[src/rtl/icache.sv]
// icache: direct-mapped, one-word-per-line instruction cache.
// Hits answer combinationally in the request cycle. A miss issues one word
// fetch to the memory controller and holds it until the completion pulse.
// A flush during a miss only suppresses forwarding, because the memory
// controller cannot abandon an access that has started.
module icache #(
  parameter int IDX_W = 4
) (
  input  logic        clk,
  input  logic        rst,
  input  logic        rdy,
  input  logic        fetch_req,
  input  logic [31:0] fetch_pc,
  output logic        inst_valid,
  output logic [31:0] inst_out,
  input  logic        clear,
  output logic        inst_IF_req,
  output logic [31:0] inst_IF_addr,
  input  logic        inst_IF_flag,
  input  logic [31:0] inst_IF
);

  localparam int LINES = 1 << IDX_W;
  localparam int TAG_W = 30 - IDX_W;

  typedef enum logic {IDLE, MISS} state_t;

  state_t      state_reg, state_next;
  logic [31:0] miss_addr_reg, miss_addr_next;
  logic        drop_reg, drop_next;

  logic             valid_reg [LINES];
  logic [TAG_W-1:0] tag_mem   [LINES];
  logic [31:0]      data_mem  [LINES];

  logic [IDX_W-1:0] req_idx;
  logic [TAG_W-1:0] req_tag;
  logic [IDX_W-1:0] fill_idx;
  logic [TAG_W-1:0] fill_tag;
  logic             hit;
  logic             fill_we;
  logic             pc_matches_miss;
  logic             unused_pc_bits;

  assign req_idx  = fetch_pc[IDX_W+1:2];
  assign req_tag  = fetch_pc[31:IDX_W+2];
  assign fill_idx = miss_addr_reg[IDX_W+1:2];
  assign fill_tag = miss_addr_reg[31:IDX_W+2];
  assign hit      = valid_reg[req_idx] && (tag_mem[req_idx] == req_tag);

  // The byte offset inside a word never selects anything.
  assign unused_pc_bits  = ^fetch_pc[1:0];
  assign pc_matches_miss = (fetch_pc[31:2] == miss_addr_reg[31:2]);

  // A line is written only on the completion pulse of a live (unfrozen) miss.
  assign fill_we = rdy && (state_reg == MISS) && inst_IF_flag;

  assign inst_IF_addr = miss_addr_reg;

  // Control registers; rdy low freezes everything.
  always_ff @(posedge clk or negedge rst) begin
    if (!rst) begin
      state_reg     <= IDLE;
      miss_addr_reg <= 32'h0;
      drop_reg      <= 1'b0;
    end else if (rdy) begin
      state_reg     <= state_next;
      miss_addr_reg <= miss_addr_next;
      drop_reg      <= drop_next;
    end
  end

  // Valid bits are the only per-line state cleared by reset.
  genvar gi;
  generate
    for (gi = 0; gi < LINES; gi++) begin : g_valid
      always_ff @(posedge clk or negedge rst) begin
        if (!rst) begin
          valid_reg[gi] <= 1'b0;
        end else if (fill_we && (fill_idx == IDX_W'(gi))) begin
          valid_reg[gi] <= 1'b1;
        end
      end
    end
  endgenerate

  // Tag and data storage: written on fill, read asynchronously for the hit path.
  always_ff @(posedge clk) begin
    if (fill_we) begin
      tag_mem[fill_idx]  <= fill_tag;
      data_mem[fill_idx] <= inst_IF;
    end
  end

  // Next-state and output decode for the IDLE/MISS controller.
  always_comb begin
    state_next     = state_reg;
    miss_addr_next = miss_addr_reg;
    drop_next      = drop_reg;
    inst_valid     = 1'b0;
    inst_out       = 32'h0;
    inst_IF_req    = 1'b0;

    case (state_reg)
      IDLE: begin
        if (fetch_req && !clear) begin
          if (hit) begin
            inst_valid = rdy;
            inst_out   = rdy ? data_mem[req_idx] : 32'h0;
          end else begin
            miss_addr_next = {fetch_pc[31:2], 2'b00};
            drop_next      = 1'b0;
            state_next     = MISS;
          end
        end
      end

      MISS: begin
        // Dropping the request in the completion cycle keeps the memory
        // controller from starting a second fetch.
        inst_IF_req = !inst_IF_flag;
        if (clear) begin
          drop_next = 1'b1;
        end
        if (inst_IF_flag) begin
          state_next = IDLE;
          if (!drop_reg && !clear && fetch_req && pc_matches_miss) begin
            inst_valid = rdy;
            inst_out   = rdy ? inst_IF : 32'h0;
          end
        end
      end

      default: begin
        state_next = IDLE;
      end
    endcase
  end

endmodule

[config.mk]
export PLATFORM = ihp-sg13g2
export DESIGN_NAME = icache
export DESIGN_NICKNAME = d
export VERILOG_FILES = /design/src/rtl/icache.sv
export SDC_FILE = /design/constraint.sdc
export NUM_CORES = 1
export LEC_CHECK = 0
export BUFFER_PORTS_ARGS = -buffer_cell sg13g2_buf_2
export CAP_MARGIN = 20
export CORE_UTILIZATION = 61
export DETAILED_ROUTE_END_ITERATION = 8
export GPL_ROUTABILITY_DRIVEN = 0
export PLACE_DENSITY = 0.82
export SLEW_MARGIN = 20
export SYNTH_ARGS = -nofsm -noshare
export SYNTH_HDL_FRONTEND = slang
export SYNTH_SLANG_ARGS = --single-unit
[constraint.sdc]
create_clock -name clk -period 3.5 [get_ports clk]
set_clock_uncertainty 0.2 [all_clocks]
set_input_delay 0.7 -clock clk [delete_from_list [all_inputs] [get_ports clk]]
set_output_delay 0.7 -clock clk [all_outputs]
set_load 0.02 [all_outputs]
==> out/results.ini, run 1 <==
[cts]
cts_root_buf=buf_16
clock_path_buffers=4
cts_buffers=171
clk_latency_ns=0.40
cts_sinks=976
cts.clk_slew.worst_paths_ns=0.02
cts_tree=built
htree_levels=5

[synth]
synthMostInstantiatedCell=mux2_1
syn_inst=2919
synth_compound_area_share_pct=0.805
synth_warnings=1
syn_area_per_cell_sq_um=28.5
synthDistinctLibCells=36
synth.largest_area_cell=dfrbpq_1
yosys-top-cells-count=mux2_1, dfrbpq_1, mux4_1
yosys_most_used_dff=dfrbpq_1
ys_ff_latch=976
synth_xor_area_share_pct=1.01
synthSimpleGateAreaFrac_pct=1.97
yosysTopAreaCellShare_pct=57.5
synth_comb_area_leader=multiplexers
syn_area_sq_um=83100
ys_top_cells_by_area=dfrbpq_1, mux2_1, mux4_1
synth_seq_area_share_pct=57.5
synth.area.mux_share_pct=34.5

[grt]
antenna_found_initial=0
grt_first_pass_wirelength_microns=233000
first_global_vias=29300
grt_max_degree=17
gr-total-overflow=0
grt_usage_pct=12.2

[timing]
max-slew-margin-rel_pct=76.9
rsz0062_at_grt=true
period_needed_ns=3.96
whs_ns=0.0957
setup_viol=33
hold_violations=0
drv_fanout=1
worst_slack_ns=-0.455
fin_crit_sh_pct=113
report.final.slew_viol_count=0
worst_pin_slew_ns=0.579
fmax_mhz=253

[min_path]
whs_path_depth=1
min_path_type=flip-flop to flip-flop

[setup_path]
ff2ff_setup_slack_ns=0.67
crit_required_ns=2.60
worstPathMaxFanout=7
reg2reg_depth=20
cp.arrival_ns=3.06
timing_worst_setup_path_type=input port to primary output
startpoint_type=input port
worst_setup_path_end_kind=primary output

[routing]
vias=26700
metal2Wirelength_microns=84600
first_pass_iters=5
metal4_wirelength_microns=3240
ant_nets=0
drt_first_iter_violations=1275
wire_per_inst_microns=36.4
wirelength_microns=157000
viasPerCell=6.18
drc=0
metal3_length_microns=69400

[die]
initial_core_util_pct=61.5
core_sq_um=135000
die_x_microns=404
die-height_microns=404
io_pins=136
rows=97
die_area_sq_um=163000
n_tap_cell=0

[final_layout]
top_register=data_mem
diodes=0
syn_to_final_growth_pct=21.6
final_util_pct=74.8
layout-drive-gt1-share_pct=10.8
largest_register_ffs=512
fin_nets=4387

[pwr]
power_density_nw_per_um2=349
finalPower_mw=35.2
leakagePower_nw=3000
peakVddDrop_v=0.00575

[status]
violations=max-fanout violations, negative setup slack
status=finished, violations left

[flow_run]
maxCapViolCount=0

[placement]
portBuffers=131
place_ws_ns=-0.595
dpl.hpwl_microns=112000

[per-stage QoR]
step / area [sq um] / TNS (ns) / std cells
after floorplan: 89900 / 0 / 3847
after global placement: 92100 / -17.85 / 4119
after detailed placement: 92100 / -18.02 / 4119
after CTS: 101000 / -19.25 / 4324
after global routing: 101000 / -20.96 / 4321
final: 101000 / -14.24 / 4321
[cell families after synthesis]
| kind of cell | Yosys count |
|---|---|
| xor gates and xnor gates | 58 |
| muxes | 1296 |
| and+or+nand+nor | 173 |
| other | 2 |
| AOI/OAI and AO/OA | 59 |
| buffers and inverters | 355 |
| DFF | 976 |
[routing by layer]
metal   vias to the layer above  share of wire (%)  track usage (%)
Metal1                    13600                  -                -
Metal2                    12600                 54             30.0
Metal3                      454                 44             19.7
Metal4                        6                2.1            0.248
Metal5                        -              0.036                0
[worst max-delay path, cell delays in order]
cell	delay [ns]
buf_16	0.06
buf_16	0.07
buf_1	0.07
mux2_1	0.16
mux4_1	0.20
mux2_2	0.16
xnor2_1	0.11
nand4_1	0.24
buf_4	0.14
nor4_2	0.17
nand4_1	0.19
nor4_2	0.24
buf_8	0.15
buf_16	0.09
buf_16	0.07
a21o_1	0.12
buf_8	0.09
[what timing repair did]
item,CTS,global route
setup buffers,28,10
pin swaps,10,7
resized for setup,42,25
endpoints found under the setup margin,33,65
hold buffers,0,0
cloned,0,0
[final cells by class]
cell class / instances / area (sq um)
sequential: 976 / 47800
inverter: 16 / 96.2
timing repair buffer: 636 / 6520
multi-input combinational: 1586 / 31900
fill: 4792 / 34100
clock buffer: 177 / 8030
tie: 930 / 6750
[where the power goes]
group	total, mW	internal (mW)	switching, mW
clock	10.8	7.36	3.48
sequential	20.3	19.1	1.12
combinational	4.13	2.60	1.53
total	35.2	29.1	6.14
[cell usage in the layout (no fill, tap or decap), types with 2 or more instances in the layout]
cell and count:
a21o_1 32, a21oi_1 10, a221oi_1 2, a22oi_1 2, and2_1 43, buf_1 360
buf_16 190, buf_2 186, buf_4 21, buf_8 56, dfrbpq_1 976, inv_1 13
inv_2 2, mux2_1 1034, mux2_2 3, mux4_1 259, nand2_1 19, nand2b_1 16
nand3_1 3, nand3b_1 3, nand4_1 17, nor2_1 13, nor2b_1 6, nor3_1 16
nor3_2 2, nor4_1 10, nor4_2 3, o21ai_1 12, or2_1 15, or3_1 3
tiehi 928, tielo 2, xnor2_1 33, xor2_1 25
[path summary, 6_finish.rpt]
| kind | to | startpoint |
|---|---|---|
| setup / recovery | inst_out[15] | fetch_pc[2] |
| hold / removal | valid_reg[3] | valid_reg[3] |
| setup reg to reg | inst_IF_addr[4] | tag_mem[12][20] |
| max in group asynchronous | inst_IF_addr[10] | rst |
| hold reg to reg | valid_reg[3] | valid_reg[3] |
| min in group asynchronous | inst_IF_addr[8] | rst |
No activity file was read; power rests on OpenSTA's default activity.
==> run 2, diff against run 1 <==
Settings changed: CORE_UTILIZATION 61 to 62, CTS_BUF_LIST set to sg13g2_buf_8, PLACE_DENSITY 0.82 to 0.83.
==> run 2 against run 1 <==
Compared with the run above: the flow still finishes with violations (max-fanout violations, negative setup slack); via count is 1.8% lower; utilization decreased by 1.6 points; sequential share of layout area rose by 1.9 points; wire length fell by 3.0%; hold slack got worse by 0.015 ns; flip-flop and latch count is the same; count of clock-buffer cells in the layout is the same; fmax grew 3.7%; cell area decreased by 3.9%; total power decreased by 12%; clock power shrank 39%.
==> out/results.ini, run 2 (synthesized netlist as in run 1, its figures left out) <==
[grt]
use_metal3_pct=20.1  ; was 19.7%
first_global_vias=28900  ; was 29300
grt_use_metal2_pct=29.4  ; was 30.0%
grt_first_pass_wirelength_microns=228000  ; was 233000 microns
grtUsagemetal4_pct=0.234  ; was 0.248%
grt_max_degree=17  ; unchanged
gr-total-overflow=0  ; unchanged
grt-busiest-layer=Metal2  ; unchanged
antenna_found_initial=0  ; unchanged
grt_usage_pct=12.2  ; about the same

[timing]
hold_violations=0  ; unchanged
tns_ns=-9.28  ; was -14.24 ns
setup_viol=33  ; unchanged
period_needed_ns=3.81  ; was 3.96 ns
whs_ns=0.0805  ; was 0.0957 ns
rsz0062_at_grt=true  ; unchanged
fmax_mhz=262  ; was 253 MHz
drv_fanout=1  ; unchanged
max-slew-margin-rel_pct=79.5  ; was 76.9%
fin_crit_sh_pct=109  ; was 113%
worst_slack_ns=-0.315  ; was -0.455 ns
report.final.slew_viol_count=0  ; unchanged
worst_pin_slew_ns=0.513  ; was 0.579 ns

[final_layout]
fin_nets=4380  ; was 4387
final_cell_mix=mux2_1, dfrbpq_1, tiehi  ; unchanged
top_register=data_mem  ; unchanged
final_util_pct=73.2  ; was 74.8%
largest_register_ffs=512  ; unchanged
syn_to_final_growth_pct=16.8  ; was 21.6%
layout-drive-gt1-share_pct=10.7  ; was 10.8%
final_common_cell=mux2_1  ; unchanged
diodes=0  ; unchanged

[status]
violations=max-fanout violations, negative setup slack  ; unchanged
status=finished, violations left  ; unchanged

[flow_run]
maxCapViolCount=0  ; unchanged

[min_path]
whs_path_depth=1  ; unchanged
min_path_type=flip-flop to flip-flop  ; unchanged
whs_endpoint=valid_reg[1]  ; was valid_reg[3]
holdCritStartpoint=valid_reg[1]  ; was valid_reg[3]

[die]
rows=96  ; was 97
core_sq_um=133000  ; was 135000 sq um
initial_core_util_pct=62.6  ; was 61.5%
die_x_microns=401  ; was 404 microns
die_area_sq_um=161000  ; was 163000 sq um
die-height_microns=401  ; was 404 microns
io_pins=136  ; unchanged
n_tap_cell=0  ; unchanged

[pwr]
leakagePower_nw=2940  ; was 3000 nW
peakVddDrop_v=0.00710  ; was 0.00575 V
finalPower_mw=30.9  ; was 35.2 mW
power_density_nw_per_um2=318  ; was 349 nW/um^2

[routing]
metal2Wirelength_microns=81400  ; was 84600 microns
metal4_wirelength_microns=2590  ; was 3240 microns
metal3_length_microns=68700  ; was 69400 microns
first_pass_iters=5  ; unchanged
wire_per_inst_microns=35.4  ; was 36.4 microns
ant_nets=0  ; unchanged
viasPerCell=6.08  ; was 6.18
vias=26200  ; was 26700
wirelength_microns=153000  ; was 157000 microns
drt_first_iter_violations=1116  ; was 1275
drc=0  ; unchanged

[cts]
clk_latency_ns=0.45  ; was 0.40 ns
ctsHoldBuffers=0  ; unchanged
clock_path_buffers=4  ; unchanged
cts_root_buf=buf_8  ; was buf_16
htree_levels=5  ; unchanged
cts.clk_slew.worst_paths_ns=0.03  ; was 0.02 ns
cts_buffers=171  ; unchanged
cts_tree=built  ; unchanged
cts_sinks=976  ; unchanged

[setup_path]
reg2reg_depth=14  ; was 20
crit_required_ns=2.60  ; about the same
startpoint_type=input port  ; unchanged
reg2reg_to=inst_IF_addr[7]  ; was inst_IF_addr[4]
worst_setup_path_end_kind=primary output  ; unchanged
timing_worst_setup_path_type=input port to primary output  ; unchanged
reg2reg_from=tag_mem[15][21]  ; was tag_mem[12][20]
worstPathMaxFanout=8  ; was 7
ff2ff_setup_slack_ns=0.84  ; was 0.67 ns
cp.arrival_ns=2.91  ; was 3.06 ns

[placement]
place_ws_ns=-0.604  ; was -0.595 ns
portBuffers=131  ; unchanged
dpl.hpwl_microns=113000  ; was 112000 microns

run 2: cell types whose count changed in the layout (fill, tap and decap cells not counted), moves of 3 or more:
cell / delta
buf_1: -7
buf_16: -175
buf_4: +5
buf_8: +170
mux2_1: +3
mux2_2: -3
run 2: final cells by class:
type                    instances  area, sq um
inverters                      16         90.7
tie cells                     930         6750
multi-input cells            1586        31800
repair buffers                629         6460
clock buffers                 177         4170
flip-flops and latches        976        47800
fillers                      5040        35600
run 2: timing repair:
| action | CTS | global route |
|---|---|---|
| setup buffers | 3 | 4 |
| pin swaps | 5 | 5 |
| setup endpoints to repair | 33 | 33 |
| gates resized for setup | 13 | 17 |
run 2: critical path: stages:
cell and delay (ns):
buf_8 0.08, buf_16 0.08, mux4_1 0.22, mux2_1 0.15, mux2_1 0.17, xnor2_1 0.13, nand4_1 0.22, buf_4 0.14
nor4_2 0.16, nand4_1 0.17, nor4_2 0.16, buf_8 0.14, buf_16 0.09, buf_8 0.08, a21o_1 0.13, buf_8 0.10
run 2: where the power goes:
part | switching [mW] | internal (mW)
clock | 2.87 | 3.73
sequential | 1.10 | 19.1
combinational | 1.48 | 2.58
total | 5.46 | 25.4
run 2: worst max-delay path by stage:
| stage | startpoint | to | cells after the start |
|---|---|---|---|
| after detailed placement | fetch_pc[2] | inst_out[12] | 16 |
| after floorplan | fetch_pc[2] | inst_out[10] | 14 |
| after global placement | fetch_pc[2] | inst_out[11] | 16 |
| after CTS | fetch_pc[2] | inst_out[12] | 16 |
| after global routing | fetch_pc[2] | inst_out[27] | 17 |
| final | fetch_pc[4] | inst_out[27] | 16 |
run 2: metal layers:
layer | vias to the layer above | share of wire (%)
Metal1 | 13600 | -
Metal5 | - | 0.0013
Metal2 | 12300 | 53
Metal3 | 337 | 45
Metal4 | 2 | 1.7
run 2: through the flow:
stage               instances  cell area [sq um]
global route             4314              97100
global placement         4130              92500
floorplan                3847              89900
detailed placement       4130              92500
finish                   4314              97100
CTS                      4310              96800
==> run 3, diff against run 2 <==
Settings changed: ABC_AREA set to 1, BUFFER_PORTS_ARGS -buffer_cell sg13g2_buf_2 to -buffer_cell sg13g2_buf_4, CORE_UTILIZATION 62 to 63, PLACE_DENSITY 0.83 to 0.84.
==> run 3 against run 2 <==
Compared with the run above: the run still ends with max-fanout violations, negative setup slack unresolved; highest routed layer unchanged; flip-flop and latch count is the same; clock power rose by 0.9%; final cell count rose by 73%; largest cell class unchanged; die area is 5.0% higher; via count is 73% higher.
==> out/results.ini, run 3 <==
[synth]
synthMostInstantiatedCell=nand2_1  ; was mux2_1
syn_area_per_cell_sq_um=15.4  ; was 28.5 sq um
yosys_most_used_dff=dfrbpq_1  ; unchanged
yosysTopAreaCellShare_pct=53.7  ; was 57.5%
synth.largest_area_cell=dfrbpq_1  ; unchanged
yosys-top-cells-count=nand2_1, o21ai_1, dfrbpq_1  ; was mux2_1, dfrbpq_1, mux4_1
ys_top_cells_by_area=dfrbpq_1, o21ai_1, nand2_1  ; was dfrbpq_1, mux2_1, mux4_1
ys_ff_latch=976  ; unchanged
synth_seq_area_share_pct=53.7  ; was 57.5%
synth_warnings=1  ; unchanged
synthDistinctLibCells=31  ; was 36
syn_area_sq_um=89100  ; was 83100 sq um
syn_inst=5797  ; was 2919

[pwr]
peakVddDrop_v=0.0109  ; was 0.00710 V
power_density_nw_per_um2=276  ; was 318 nW/um^2
finalPower_mw=29.2  ; was 30.9 mW
leakagePower_nw=2850  ; was 2940 nW

[grt]
first_global_vias=42900  ; was 28900
antenna_found_initial=0  ; unchanged
gr-total-overflow=0  ; unchanged
grt_first_pass_wirelength_microns=302000  ; was 228000 microns
grt_max_degree=17  ; unchanged
grt_usage_pct=14.7  ; was 12.2%

[setup_path]
worstPathMaxFanout=8  ; unchanged
cp_slowest_cell=buf_2  ; was mux4_1
worst_setup_path_end_kind=flip-flop  ; was primary output
timing_worst_setup_path_type=input port to flip-flop  ; was input port to primary output
crit_top_cell=buf_1  ; was buf_8
max_stage_delay_ns=0.14  ; was 0.22 ns
startpoint_type=input port  ; unchanged
crit_required_ns=3.62  ; was 2.60 ns
cp_num_buf_inv=25  ; was 7
cp.arrival_ns=3.75  ; was 2.91 ns
crit_family=buffers and inverters  ; was simple AND/OR/NAND/NOR gates

[timing]
period_needed_ns=3.64  ; was 3.81 ns
worst_slack_ns=-0.137  ; was -0.315 ns
setup_viol=32  ; was 33
fmax_mhz=275  ; was 262 MHz
drv_fanout=1  ; unchanged
fin_crit_sh_pct=104  ; was 109%
whs_ns=0.0839  ; was 0.0805 ns
tns_ns=-2.82  ; was -9.28 ns
hold_violations=0  ; unchanged
report.final.slew_viol_count=0  ; unchanged
rsz0062_at_grt=true  ; unchanged
worst_pin_slew_ns=0.799  ; was 0.513 ns
max-slew-margin-rel_pct=68.1  ; was 79.5%

[final_layout]
final_util_pct=75.3  ; was 73.2%
syn_to_final_growth_pct=18.7  ; was 16.8%
largest_register_ffs=512  ; unchanged
final_cell_mix=nand2_1, o21ai_1, dfrbpq_1  ; was mux2_1, dfrbpq_1, tiehi
layout-drive-gt1-share_pct=8.83  ; was 10.7%
final_cells=7483  ; was 4314
fin_nets=7548  ; was 4380
final_common_cell=nand2_1  ; was mux2_1
post-route-cell-area_sq_um=106000  ; was 97100 sq um
top_register=data_mem  ; unchanged
diodes=0  ; unchanged

[die]
die-height_microns=411  ; was 401 microns
initial_core_util_pct=63.4  ; was 62.6%
io_pins=136  ; unchanged
core_sq_um=140000  ; was 133000 sq um
n_tap_cell=0  ; unchanged
rows=99  ; was 96
die_x_microns=411  ; was 401 microns
die_area_sq_um=169000  ; was 161000 sq um

[routing]
ant_nets=0  ; unchanged
drc=0  ; unchanged
viasPerCell=6.06  ; was 6.08
vias=45300  ; was 26200
wirelength_microns=200000  ; was 153000 microns
drt_first_iter_violations=3450  ; was 1116
first_pass_iters=5  ; unchanged
wire_per_inst_microns=26.7  ; was 35.4 microns

[status]
violations=max-fanout violations, negative setup slack  ; unchanged
status=finished, violations left  ; unchanged

[placement]
place_ws_ns=-0.824  ; was -0.604 ns
placedCellCount=7240  ; was 4130
place_area_sq_um=99700  ; was 92500 sq um
dpl.hpwl_microns=149000  ; was 113000 microns
portBuffers=131  ; unchanged

[cts]
cts.clk_slew.worst_paths_ns=0.03  ; about the same
cts_sinks=976  ; unchanged
cts_root_buf=buf_8  ; unchanged
htree_levels=5  ; unchanged
cts_tree=built  ; unchanged
clk_latency_ns=0.44  ; was 0.45 ns
cts_buffers=172  ; was 171
clock_path_buffers=4  ; unchanged

[flow_run]
maxCapViolCount=0  ; unchanged

[min_path]
min_path_type=flip-flop to flip-flop  ; unchanged

run 3: cell count changes after synthesis, moves of 74 or more:
| cell | delta |
|---|---|
| a21oi_1 | +261 |
| buf_1 | +139 |
| inv_1 | +396 |
| mux2_1 | -1019 |
| mux4_1 | -259 |
| nand2_1 | +1428 |
| nand2b_1 | +74 |
| nand3_1 | +516 |
| nor2_1 | +107 |
| o21ai_1 | +1228 |
run 3: final timing paths:
kind                                from          endpoint  slack (ns)  depth (start not counted)
max                          fetch_pc[4]  inst_IF_addr[11]       -0.14                         37
min in group asynchronous            rst  inst_IF_addr[14]        0.25                          1
max in group asynchronous            rst  inst_IF_addr[21]        2.07                          4
max reg2reg                tag_mem[3][8]  inst_IF_addr[11]        0.30                         34
min                         valid_reg[6]      valid_reg[6]        0.08                          1
min reg2reg                 valid_reg[6]      valid_reg[6]        0.08                          1
run 3: what timing repair did:
action | 4_1_cts | 5_1_grt
endpoints found under the hold margin | 0 | 0
endpoints found under the setup margin | 33 | 63
resized for setup | 55 | 147
setup buffers | 27 | 42
pin swaps | 15 | 59
cloned | 0 | 0
hold buffers | 0 | 0
run 3: kinds of logic after synthesis:
group | Yosys count | synth area share, %
AOI/OAI and AO/OA | 1542 | 15.8
xor gates and xnor gates | 12 | 0.196
buffers and inverters | 942 | 9.33
DFF | 976 | 53.7
muxes | 18 | 0.367
other | 2 | 0.0163
and+or+nand+nor | 2305 | 20.6
run 3: report_power, final:
part | internal (mW) | switching, mW
Clock | 3.74 | 2.92
Combinational | 1.42 | 2.18
Sequential | 18.1 | 0.844
Total | 23.3 | 5.95
run 3: metal layers:
metal   GRT usage [%]  routed length (microns)  part of all wire, %
Metal5         0.0300                      418                 0.21
Metal3           22.9                    85300                   43
Metal2           36.1                    98400                   49
Metal4           1.31                    15600                  7.8
run 3: cell type report:
cell class | instances | area, sq um
Sequential cell | 976 | 47800
Fill cell | 5996 | 34700
Multi-Input combinational cell | 3877 | 33100
Timing Repair Buffer | 1108 | 11600
Tie cell | 930 | 6750
Clock buffer | 177 | 4170
Inverter | 413 | 2300
Clock inverter | 2 | 25.4
run 3: worst reg2reg max path: cells and delay by family (launching register included):
| family | cells | stage delay [ns] |
|---|---|---|
| AO/OA/AOI/OAI | 2 | 0.12 |
| buffers and inverters | 22 | 1.67 |
| AND/OR/NAND/NOR | 10 | 0.87 |
| flip-flops | 1 | 0.20 |
